==> src/rtl/calc_pkg.sv <==
// calc_pkg: shared operator, builder state and key classification types
package calc_pkg;
  typedef enum logic [2:0] {NONE = 3'b000, NEG = 3'b001, ADD = 3'b010, SUB = 3'b011, MUL = 3'b100} op_t;
  typedef enum logic [2:0] {ENTER_A, ENTER_B, ISSUE, WAIT_RES, RESULT} builder_state_t;
  typedef enum logic [1:0] {DIGIT, OP, EQUAL} key_kind_t;
endpackage

==> src/rtl/decimal_accum.sv <==
// decimal_accum: sign/magnitude decimal entry register for one signed operand
module decimal_accum #(
  parameter int MAX_MAG = 32767
) (
  input  logic        clk,
  input  logic        RST,
  input  logic        clr,
  input  logic        dig_stb,
  input  logic [3:0]  digit,
  input  logic        neg_stb,
  input  logic        load_stb,
  input  logic [15:0] load_val,
  output logic [15:0] value,
  output logic        has_digit,
  output logic        ovf
);
  logic [14:0] mag, mag_b;
  logic        neg, neg_b, has_b, fits;
  logic [19:0] t;
  always_comb begin
    mag_b = clr ? '0 : mag;
    neg_b = clr ? 1'b0 : neg;
    has_b = clr ? 1'b0 : has_digit;
    t     = 20'(mag_b) * 20'd10 + 20'(digit);
    fits  = t <= 20'(MAX_MAG);
    ovf   = (dig_stb && !fits) || (load_stb && load_val == 16'h8000);
    value = neg ? -{1'b0, mag} : {1'b0, mag};
  end
  always_ff @(posedge clk) begin
    if (RST) begin
      mag       <= '0;
      neg       <= 1'b0;
      has_digit <= 1'b0;
    end else if (load_stb) begin
      neg       <= load_val[15];
      mag       <= load_val == 16'h8000 ? 15'h7fff : load_val[15] ? 15'(-load_val) : load_val[14:0];
      has_digit <= 1'b1;
    end else begin
      mag       <= (dig_stb && fits) ? t[14:0] : mag_b;
      neg       <= neg_stb ? !neg_b : neg_b;
      has_digit <= has_b | (dig_stb && fits);
    end
  end
endmodule

==> src/rtl/operand_builder.sv <==
// operand_builder: keypad events to ALU requests; OPERAND_RESULT_CHAIN_EN lets an operator continue from the result
module operand_builder
  import calc_pkg::*;
#(
  parameter int DEBUG_MAX_MAG = 32767
) (
  input  logic        clk,
  input  logic        RST,
  input  logic        read_input,
  output logic        key_read,
  input  logic [3:0]  keypad_input,
  input  logic [2:0]  operator_input,
  input  logic        equal_input,
  output logic [15:0] op_a,
  output logic [15:0] op_b,
  output logic [2:0]  op_code,
  output logic        calc_valid,
  input  logic        calc_ready,
  input  logic [15:0] res_in,
  input  logic        res_valid,
  output logic [15:0] disp_value,
  output logic        ovf_err
);
  builder_state_t state;
  key_kind_t      kind;
  logic        arm, acc, arith, is_neg, dig;
  logic        a_clr, a_dig, a_neg, a_load, b_clr, b_dig, b_neg;
  logic        ovf_a, ovf_b, b_has;
  logic [15:0] a_val, b_val, res;
  always_comb begin
    kind   = equal_input ? EQUAL : operator_input != NONE ? OP : DIGIT;
    acc    = read_input && arm && (state == ENTER_A || state == ENTER_B || state == RESULT);
    arith  = kind == OP && (operator_input == ADD || operator_input == SUB || operator_input == MUL);
    is_neg = kind == OP && operator_input == NEG;
    dig    = acc && kind == DIGIT;
    a_dig  = dig && (state == ENTER_A || state == RESULT);
    a_neg  = acc && is_neg && state == ENTER_A;
    b_dig  = dig && state == ENTER_B;
    b_neg  = acc && is_neg && state == ENTER_B;
`ifdef OPERAND_RESULT_CHAIN_EN
    a_clr  = dig && state == RESULT;
    a_load = acc && arith && state == RESULT;
    b_clr  = acc && arith && (state == ENTER_A || state == RESULT);
`else
    a_clr  = acc && state == RESULT && (kind == DIGIT || kind == EQUAL);
    a_load = 1'b0;
    b_clr  = acc && arith && state == ENTER_A;
`endif
    disp_value = state == ENTER_A ? a_val : state == ENTER_B ? b_val : state == RESULT ? res : op_b;
  end
  decimal_accum #(.MAX_MAG(DEBUG_MAX_MAG)) u_a (
    .clk(clk), .RST(RST), .clr(a_clr), .dig_stb(a_dig), .digit(keypad_input), .neg_stb(a_neg),
    .load_stb(a_load), .load_val(res), .value(a_val), .has_digit(), .ovf(ovf_a)
  );
  decimal_accum #(.MAX_MAG(DEBUG_MAX_MAG)) u_b (
    .clk(clk), .RST(RST), .clr(b_clr), .dig_stb(b_dig), .digit(keypad_input), .neg_stb(b_neg),
    .load_stb(1'b0), .load_val(16'd0), .value(b_val), .has_digit(b_has), .ovf(ovf_b)
  );
  always_ff @(posedge clk) begin
    if (RST) begin
      state      <= ENTER_A;
      arm        <= 1'b0;
      key_read   <= 1'b0;
      calc_valid <= 1'b0;
      op_a       <= '0;
      op_b       <= '0;
      op_code    <= NONE;
      res        <= '0;
      ovf_err    <= 1'b0;
    end else begin
      arm      <= !read_input ? 1'b1 : acc ? 1'b0 : arm;
      key_read <= acc;
      ovf_err  <= (ovf_a || ovf_b) ? 1'b1 : a_clr ? 1'b0 : ovf_err;
      case (state)
        ENTER_A: if (acc && arith) begin
          op_code <= operator_input;
          state   <= ENTER_B;
        end
        ENTER_B: if (acc && arith && !b_has) op_code <= operator_input;
          else if (acc && kind == EQUAL) begin
            op_a       <= a_val;
            op_b       <= b_val;
            calc_valid <= 1'b1;
            state      <= ISSUE;
          end
        ISSUE: if (calc_ready) begin
          calc_valid <= 1'b0;
          state      <= WAIT_RES;
        end
        WAIT_RES: if (res_valid) begin
          res   <= res_in;
          state <= RESULT;
        end
        RESULT: begin
          if (dig) state <= ENTER_A;
`ifdef OPERAND_RESULT_CHAIN_EN
          if (acc && arith) begin
            op_code <= operator_input;
            state   <= ENTER_B;
          end
          if (acc && is_neg) res <= -res;
`else
          if (acc && kind == EQUAL) state <= ENTER_A;
`endif
        end
        default: state <= ENTER_A;
      endcase
    end
  end
endmodule

==> config.mk <==
export PLATFORM = asap7
export DESIGN_NAME = operand_builder
export DESIGN_NICKNAME = d
export VERILOG_FILES = /design/src/rtl/calc_pkg.sv /design/src/rtl/decimal_accum.sv /design/src/rtl/operand_builder.sv
export SDC_FILE = /design/constraint.sdc
export NUM_CORES = 1
export LEC_CHECK = 0
export ABC_CLOCK_PERIOD_IN_PS = 775
export BUFFER_PORTS_ARGS = -buffer_cell BUFx2_ASAP7_75t_R
export CORE_MARGIN = 3
export CORE_UTILIZATION = 45
export CORNER = BC
export DETAILED_ROUTE_END_ITERATION = 10
export HOLD_SLACK_MARGIN = 12.0
export PLACE_DENSITY = 0.75
export RECOVER_POWER = 50
export SLEW_MARGIN = 40
export SYNTH_ARGS = -nofsm -noshare
export SYNTH_HDL_FRONTEND = slang
export SYNTH_SLANG_ARGS = --single-unit
export TNS_END_PERCENT = 1
==> constraint.sdc <==
# times in ps, capacitances in fF
create_clock -name clk -period 775 [get_ports clk]
set_input_delay 38.75 -clock clk [delete_from_list [all_inputs] [get_ports clk]]
set_output_delay 38.75 -clock clk [all_outputs]
set_load 2 [all_outputs]
==> impl_metrics.csv, run 1 <==
group,metric,value,unit
logic_synthesis,synth-simple-area-share,0.272,
detailed_routing,drt_iter0_drc,237,
floorplan,rows,61,
detailed_routing,wl_per_cell,2.41,um
sta,fin_worst_skew,4.05,ps
setup_path,cp-end-kind,"flip-flop",
setup_path,r2r_start,"state[1]",
clock_network,clockBufferDepth,2,
power_and_ir_drop,power.leakage,0.0977,uW
sta,max_slew_margin,0.497,
clock_network,htreeDepth,3,
power_and_ir_drop,powerDensity,2410,mW/mm^2
logic_synthesis,synth_comb_area_leader,"compound AO/OA/AOI/OAI gates",
clock_network,clock-sinks,91,
logic_synthesis,yosysTopAreaCell,"DFFHQNx1",
clock_network,cts_setup_buffers,0,
status,status,"finished clean",
logic_synthesis,yosysMostFrequentCell,"DFFHQNx1",
setup_path,r2r-end,"u_b.mag[4]",
logic_synthesis,synth_top_area_share,0.206,
grt,grt_pass1_wl,4.56,mm
detailed_routing,dr_total_vias,9818,
setup_path,arrival,618,ps
clock_network,root_buffer,"BUFx4",
floorplan,die_w,22.9,um
floorplan,die-area,525,sq um
placement,dp_hpwl,2.32,mm
floorplan,pin_count,83,
logic_synthesis,netlist_area,129,sq um
grt,grt_overflow,0,
floorplan,start_util,0.464,
sta,setup_violations,0,
logic_synthesis,synthTopCellsByArea,"DFFHQNx1 (21%), XNOR2x2 (10%), OA211x2 (6.2%)",
logic_synthesis,yosys-top-cells-count,"DFFHQNx1 (91), INVx1 (86), NAND2x1 (86), XNOR2x2 (84), BUFx2 (83)",
setup_path,critical_path_class,"reg -> reg",
logic_synthesis,ys.flop_type,"DFFHQNx1",
grt,grtUsageTotal,0.0657,
flow_run,cap_viol_max_count,0,
grt,grt_pass1_vias,8534,
finish,final_nets,1138,
power_and_ir_drop,vdd_drop_max,1.07,mV
clock_network,cts_resized,0,
floorplan,coreArea,277,sq um
logic_synthesis,ys_seq_area_frac,0.206,
finish,final_util,0.490,
sta,final-hold-violation-count,0,
detailed_routing,drtPass1Iterations,4,
finish,area_growth,5.70,%
clock_network,numCtsBuffers,9,
clock_network,clkTransAtPathRegs,26,ps
setup_path,worstSetupStartpointType,"flip-flop",
logic_synthesis,synth_adder_area_share,0.0207,
logic_synthesis,yosysUniqueCellTypes,43,
sta,setup-tns-final,0,ps
sta,drv_slew,0,
setup_path,cp_data_required_time,814,ps
sta,rsz0062_at_grt,"false",
setup_path,rr_worst_depth,16,
logic_synthesis,synth-warning-count,1,
logic_synthesis,synthCells,1074,
sta,fin_crit_sh,0.747,
detailed_routing,postRouteAntennaNets,0,
logic_synthesis,synthArstFlopShare,0,
finish,drive_above_1_share,0.413,
placement,port_buffers,82,
floorplan,die_h,22.9,um
min_path,hold_class,"in -> reg",
sta,post-route-min-period,579,ps
logic_synthesis,ys_seq_elements,91,
setup_path,worstPathMaxFanout,20,
placement,gp_congestion,0.568,
detailed_routing,viasPerCell,7.98,
finish,insertedDiodeCount,0,
setup_path,cp-startpoint,"state[1]",
detailed_routing,wl,2.97,mm
clock_network,clk_latency,52,ps
logic_synthesis,yosys.area_share.xor_xnor,0.141,
setup_path,r2r_slack,196,ps
sta,max_freq,1730,MHz
grt,grt_max_degree,39,
logic_synthesis,postSynthNetCount,1109,
logic_synthesis,syn_avg_cell_area,0.120,sq um
logic_synthesis,synth_compound_area_frac,0.275,
setup_path,cp-endpoint,"u_b.mag[4]",
detailed_routing,drcViolationCount,0,
sta,tightestPinTransition,161,ps
clock_network,tritoncts,"done",
finish,fill_cells,1454,
-- worst min path at each step --
stage,startpoint,to,slack [ps],cells after the start
5_1_grt,res_in[14],res[14],12,3
4_1_cts,res_in[6],res[6],14,3
3_5_place_dp,op_a[2],op_a[2],40,1
3_3_place_gp,op_a[2],op_a[2],40,1
6_report,res_in[14],res[14],16,3
2_1_floorplan,read_input,key_read,39,1
-- through the flow --
stage,setup slack [ps],instances,hold slack [ps],power (uW),area (sq um)
after floorplan,233,1074,38.9,197,129
after global placement,165,1190,40.4,203,131
after detailed placement,206,1195,40.3,203,132
after CTS,205,1230,13.6,328,136
after global routing,183,1230,12.2,334,136
final,196,1230,16.0,327,136
-- logic make-up (layout without fill, tap and decap cells) --
group,count (synthesis),in the layout
xor gates and xnor gates,113,113
DFF,91,91
AOI/OAI and AO/OA,300,300
adders and majority gates,17,17
and+or+nand+nor,376,376
buffers and inverters,177,211
-- layer usage --
metal  global-route usage  wire length [um]  vias to the layer above
M2                  0.156              1180                     5378
M6                      0                 0                        0
M4                 0.0167               279                       58
M7                      0                 0                        -
M5                 0.0183               100                        0
M1                      -                 -                     3806
M3                  0.127              1400                      576
-- state kept, by name (all words and copies together) (netlist names) --
register,count
arm,1
calc_valid,1
key_read,1
op_a,16
op_b,16
op_code,3
ovf_err,1
res,16
state,3
u_a.mag,15
u_a.neg,1
u_b.has_digit,1
u_b.mag,15
u_b.neg,1
-- critical path, stage by stage, from the launching register on --
cell and delay [ps]:
DFFHQNx1 80, INVx1 38, OR2x2 40, AOI211x1 30
BUFx4f 31, OR4x1 27, INVx1 10, FAx1 23
MAJx2 27, NAND2x1 9, AND3x1 30, XNOR2x2 32
OR4x1 41, OR3x1 27, OR5x1 70, AO21x1 32
AOI21x1 8
-- placed cells by master, fill, tap and decap left out, types with 6 or more instances in the layout --
cell / netlist / layout
BUFx2: 83 / 102
AO21x1: 62 / 62
MAJx2: 11 / 11
AOI21x1: 41 / 41
DFFHQNx1: 91 / 91
OA211x2: 68 / 68
AND3x1: 50 / 50
AND4x1: 13 / 13
BUFx4: 0 / 9
OA21x2: 45 / 45
NOR3x1: 9 / 9
OR3x1: 58 / 58
AND2x2: 47 / 47
AO221x1: 15 / 15
XNOR2x2: 84 / 84
OAI21x1: 16 / 16
AOI211x1: 17 / 17
AO32x1: 7 / 7
FAx1: 6 / 6
OR4x1: 28 / 28
XOR2x2: 28 / 28
NOR2x1: 39 / 39
NAND2x1: 86 / 86
NAND3x1: 6 / 6
OR2x2: 33 / 33
INVx1: 86 / 86
-- timing repair --
| action | CTS | global route |
|---|---|---|
| hold buffers | 19 | 0 |
| setup endpoints to repair | 0 | 0 |
| hold endpoints to repair | 19 | 0 |
-- area by class of cell --
class,instances,area [sq um],share of cell area
clock buffers,10,1.36,0.00997
clock inverters,6,1.27,0.00933
well taps,122,3.56,0.0262
inverters,86,3.76,0.0277
multi-input cells,806,91.2,0.671
flip-flops and latches,91,26.5,0.195
repair buffers,109,8.31,0.0611
-- where the power goes --
group / internal, uW / total, uW / switching, uW
registers: 176 / 177 / 0.605
logic: 8.83 / 21.2 / 12.3
clock network: 53.2 / 129 / 75.9
No activity file was read; power rests on OpenSTA's default activity.
==> run 2: changes to the inputs <==
ABC_CLOCK_PERIOD_IN_PS = 561   (was 775)
clock period = 561 ps   (was 775 ps; I/O delays follow)
==> run 2 against run 1 <==
Routed wire length is 1.6% higher; final cell count rose by 1.6%; via count is 0.78% higher; sequential cell count unchanged; clock skew decreased by 0.39 ps; first-iteration DRC count is 28% higher; largest power group unchanged.
==> impl_metrics.csv, run 2 (synthesis results as in run 1) <==
group,metric,value,unit
status,status,"finished clean",
floorplan,start_util,0.464,
sta,tightestPinTransition,145,ps
sta,post-route-min-period,535,ps
power_and_ir_drop,finalPower,446,uW
setup_path,arrival,578,ps
setup_path,cp-end-kind,"flip-flop",
sta,final-hold-violation-count,0,
finish,fill_cells,1423,
detailed_routing,postRouteAntennaNets,0,
placement,port_buffers,82,
detailed_routing,wl,3.02,mm
clock_network,clockBufferDepth,2,
finish,final_common_cell,"BUFx2",
sta,fin_worst_skew,3.65,ps
sta,hold_slack,16.0,ps
placement,dp_hpwl,2.32,mm
clock_network,tritoncts,"done",
grt,grt_max_degree,47,
finish,drive_above_1_share,0.425,
sta,max_freq,1870,MHz
grt,grtUsageTotal,0.0663,
clock_network,htreeDepth,3,
grt,grt_pass1_vias,8771,
placement,gp_congestion,0.570,
detailed_routing,drt_iter0_drc,303,
clock_network,numCtsBuffers,9,
finish,final_nets,1158,
min_path,min_from,"keypad_input[0]",
grt,grt_pass1_wl,4.62,mm
setup_path,worstSetupStartpointType,"flip-flop",
sta,worst_slack,25.8,ps
setup_path,cp-startpoint,"state[0]",
finish,area_growth,6.68,%
flow_run,cap_viol_max_count,0,
finish,final_util,0.495,
setup_path,critical_path_class,"reg -> reg",
clock_network,root_buffer,"BUFx4",
min_path,hold_class,"in -> reg",
sta,setup-tns-final,0,ps
clock_network,clock-sinks,91,
sta,rsz0062_at_grt,"false",
sta,setup_violations,0,
setup_path,cp_data_required_time,603,ps
floorplan,pin_count,83,
detailed_routing,drtPass1Iterations,5,
placement,pre_cts_ws,15.5,ps
setup_path,r2r_start,"state[0]",
power_and_ir_drop,vdd_drop_max,1.43,mV
finish,insertedDiodeCount,0,
detailed_routing,wl_per_cell,2.41,um
detailed_routing,drcViolationCount,0,
floorplan,die_w,22.9,um
power_and_ir_drop,power.leakage,0.0982,uW
sta,fin_crit_sh,0.954,
sta,max_slew_margin,0.548,
finish,reg_top3,"op_a (16), op_b (16), res (16)",
clock_network,clk_latency,52,ps
sta,drv_slew,0,
power_and_ir_drop,powerDensity,3250,mW/mm^2
grt,grt_overflow,0,
floorplan,die-area,525,sq um
floorplan,die_h,22.9,um
setup_path,worstPathMaxFanout,30,
finish,final_cell_mix,"BUFx2 (122), DFFHQNx1 (91), INVx1 (86), NAND2x1 (86), XNOR2x2 (84)",
floorplan,coreArea,277,sq um
clock_network,clkTransAtPathRegs,24,ps
detailed_routing,dr_total_vias,9895,
floorplan,rows,61,
detailed_routing,viasPerCell,7.92,
-- run 2: path summary, 6_finish.rpt --
path,cells after the start,end,slack (ps)
worst max-delay path,15,u_b.mag[6],26
worst min-delay path,4,u_b.mag[0],16
worst max register to register,15,u_b.mag[6],26
worst min register to register,1,op_a[2],44
-- run 2: timing repair --
action / CTS / global route
setup buffers: 0 / 0
hold buffers: 39 / 0
setup endpoints to repair: 0 / 11
hold endpoints to repair: 24 / 0
resized for setup: 0 / 1
-- run 2: final cells by class --
class                   count  area (sq um)  area share
inverters                  86          3.76      0.0274
flip-flops and latches     91          26.5       0.193
multi-input cells         806          91.2       0.665
repair buffers            129          9.62      0.0701
clock buffers              10          1.15     0.00839
clock inverters             6          1.40      0.0102
well taps                 122          3.56      0.0259
-- run 2: per-stage QoR --
step / cell area (sq um) / cells
after global placement: 132 / 1193
after detailed placement: 132 / 1195
after global routing: 137 / 1250
after CTS: 137 / 1250
after floorplan: 129 / 1074
final: 137 / 1250
-- run 2: report_power, final --
part	leakage [uW]	total [uW]	switching, uW	internal [uW]
Combinational	0.0817	32.4	17.9	14.4
Sequential	0.0150	244	0.822	243
Clock	0.00156	170	107	62.8
Total	0.0982	446	126	321
-- run 2: per-layer routing --
| metal | vias to the layer above | part of all wire | wire length, um | global-route usage |
|---|---|---|---|---|
| M1 | 3846 | - | - | - |
| M2 | 5358 | 0.40 | 1190 | 0.156 |
| M3 | 623 | 0.48 | 1430 | 0.130 |
| M4 | 68 | 0.098 | 294 | 0.0180 |
| M5 | 0 | 0.031 | 94 | 0.0160 |
| M6 | 0 | 0 | 0 | 0 |
| M7 | - | 0 | 0 | 0 |
-- run 2: worst max-delay path: stages (launching register included) --
cell and delay, ps:
DFFHQNx1 72, OAI21x1 32, OR4x1 34, AOI211x1 25, BUFx3 44, NOR2x1 21
NAND2x1 14, FAx1 25, FAx1 29, OR4x1 31, AO21x1 23, OR4x1 43
OR3x1 27, OR5x2 59, AO21x1 27, AOI21x1 9
==> run 3: changes to the inputs <==
MAX_ROUTING_LAYER = M5   (was default)
==> run 3 against run 2 <==
Sequential power is essentially flat; routed wire length hardly changed; largest power group unchanged; clock skew rose by 0.85 ps.
==> impl_metrics.csv, run 3 (synthesis results as in run 1) <==
group,metric,value,unit
floorplan,die_w,22.9,um
grt,grt_pass1_wl,4.60,mm
setup_path,arrival,576,ps
setup_path,cp-end-kind,"flip-flop",
floorplan,coreArea,277,sq um
detailed_routing,postRouteAntennaNets,0,
status,status,"finished clean",
clock_network,root_buffer,"BUFx4",
sta,tightestPinTransition,147,ps
detailed_routing,viasPerCell,7.88,
sta,post-route-min-period,536,ps
clock_network,clk_latency,52,ps
setup_path,worstPathMaxFanout,30,
grt,grtUsageTotal,0.0861,
flow_run,cap_viol_max_count,0,
sta,max_slew_margin,0.540,
detailed_routing,drcViolationCount,0,
grt,grt_pass1_vias,8624,
detailed_routing,wl_per_cell,2.41,um
placement,gp_congestion,0.619,
clock_network,numCtsBuffers,9,
floorplan,rows,61,
clock_network,htreeDepth,3,
min_path,hold_class,"in -> reg",
sta,setup-tns-final,0,ps
sta,max_freq,1860,MHz
setup_path,cp_data_required_time,601,ps
clock_network,clockBufferDepth,2,
min_path,min_from,"read_input",
finish,drive_above_1_share,0.424,
placement,pre_cts_ws,24.1,ps
min_path,worstHoldEndpoint,"key_read",
finish,reg_top3,"op_a (16), op_b (16), res (16)",
detailed_routing,drt_iter0_drc,236,
sta,setup_violations,0,
setup_path,r2r_slack,25,ps
sta,rsz0062_at_grt,"false",
finish,final_common_cell,"BUFx2",
setup_path,critical_path_class,"reg -> reg",
setup_path,r2r-end,"u_b.mag[4]",
detailed_routing,dr_total_vias,9854,
sta,fin_worst_skew,4.51,ps
floorplan,die_h,22.9,um
sta,final-hold-violation-count,0,
clock_network,clkTransAtPathRegs,25,ps
placement,dp_hpwl,2.33,mm
finish,final_cell_mix,"BUFx2 (123), DFFHQNx1 (91), INVx1 (86), NAND2x1 (86), XNOR2x2 (84)",
sta,fin_crit_sh,0.956,
sta,drv_slew,0,
setup_path,rr_worst_depth,15,
floorplan,die-area,525,sq um
placement,port_buffers,82,
setup_path,worstSetupStartpointType,"flip-flop",
grt,grt_overflow,0,
finish,area_growth,6.68,%
power_and_ir_drop,powerDensity,3250,mW/mm^2
setup_path,r2r_start,"state[2]",
detailed_routing,wl,3.02,mm
clock_network,tritoncts,"done",
sta,worst_slack,24.7,ps
floorplan,pin_count,83,
finish,insertedDiodeCount,0,
finish,final_nets,1159,
floorplan,start_util,0.464,
power_and_ir_drop,vdd_drop_max,1.49,mV
min_path,hold_depth,4,
clock_network,clock-sinks,91,
detailed_routing,drtPass1Iterations,4,
power_and_ir_drop,power.leakage,0.0983,uW
grt,grt_max_degree,48,
finish,final_util,0.495,
## run 3: critical path, cell delays in order, from the launching register on
cell and delay, ps:
DFFHQNx1 63, OAI21x1 33, OR4x1 34, AOI211x1 24, BUFx3 41, NOR2x1 21
NAND2x1 14, FAx1 24, FAx1 29, OR4x1 31, AO21x1 22, OR4x1 42
OR3x1 28, OR5x1 69, AO21x1 32, AOI21x1 8
## run 3: layer usage
layer	GRT usage	routed length [um]	up-vias
M7	-	0	-
M6	-	0	0
M5	0.0161	83	0
M4	0.0142	272	62
M3	0.130	1460	609
M2	0.159	1200	5335
M1	-	-	3848
## run 3: report_power, final
group / switching [uW] / internal (uW)
Combinational: 18.1 / 14.5
Clock: 114 / 55.6
Sequential: 0.638 / 244
## run 3: repair_timing
action | 4_1_cts | 5_1_grt
resized for setup | 0 | 0
hold buffers | 39 | 0
endpoints found under the hold margin | 24 | 0
setup buffers | 0 | 0
## run 3: per-stage QoR
stage / std cells / area [sq um] / hold slack (ps) / total power [uW]
after floorplan: 1074 / 129 / 28.2 / 273
after CTS: 1251 / 137 / 12.1 / 448
after global placement: 1194 / 132 / 40.4 / 281
after detailed placement: 1196 / 132 / 41.4 / 281
after global routing: 1251 / 137 / 12.1 / 456
final: 1251 / 137 / 14.6 / 447
## run 3: cell type report
type	instances	area [sq um]
fillers	1421	140
multi-input cells	806	91.2
flip-flops and latches	91	26.5
repair buffers	130	9.70
inverters	86	3.76
well taps	122	3.56
clock inverters	7	1.57
clock buffers	9	0.919
## run 3: worst max-delay path by stage
stage,end,slack [ps],startpoint
6_report,u_b.mag[4],25,state[2]
5_1_grt,u_b.mag[9],7,state[2]
4_1_cts,u_b.mag[9],25,state[2]
3_5_place_dp,u_b.mag[14],24,state[2]
3_3_place_gp,u_b.mag[14],34,state[2]
2_1_floorplan,u_b.mag[11],19,state[1]
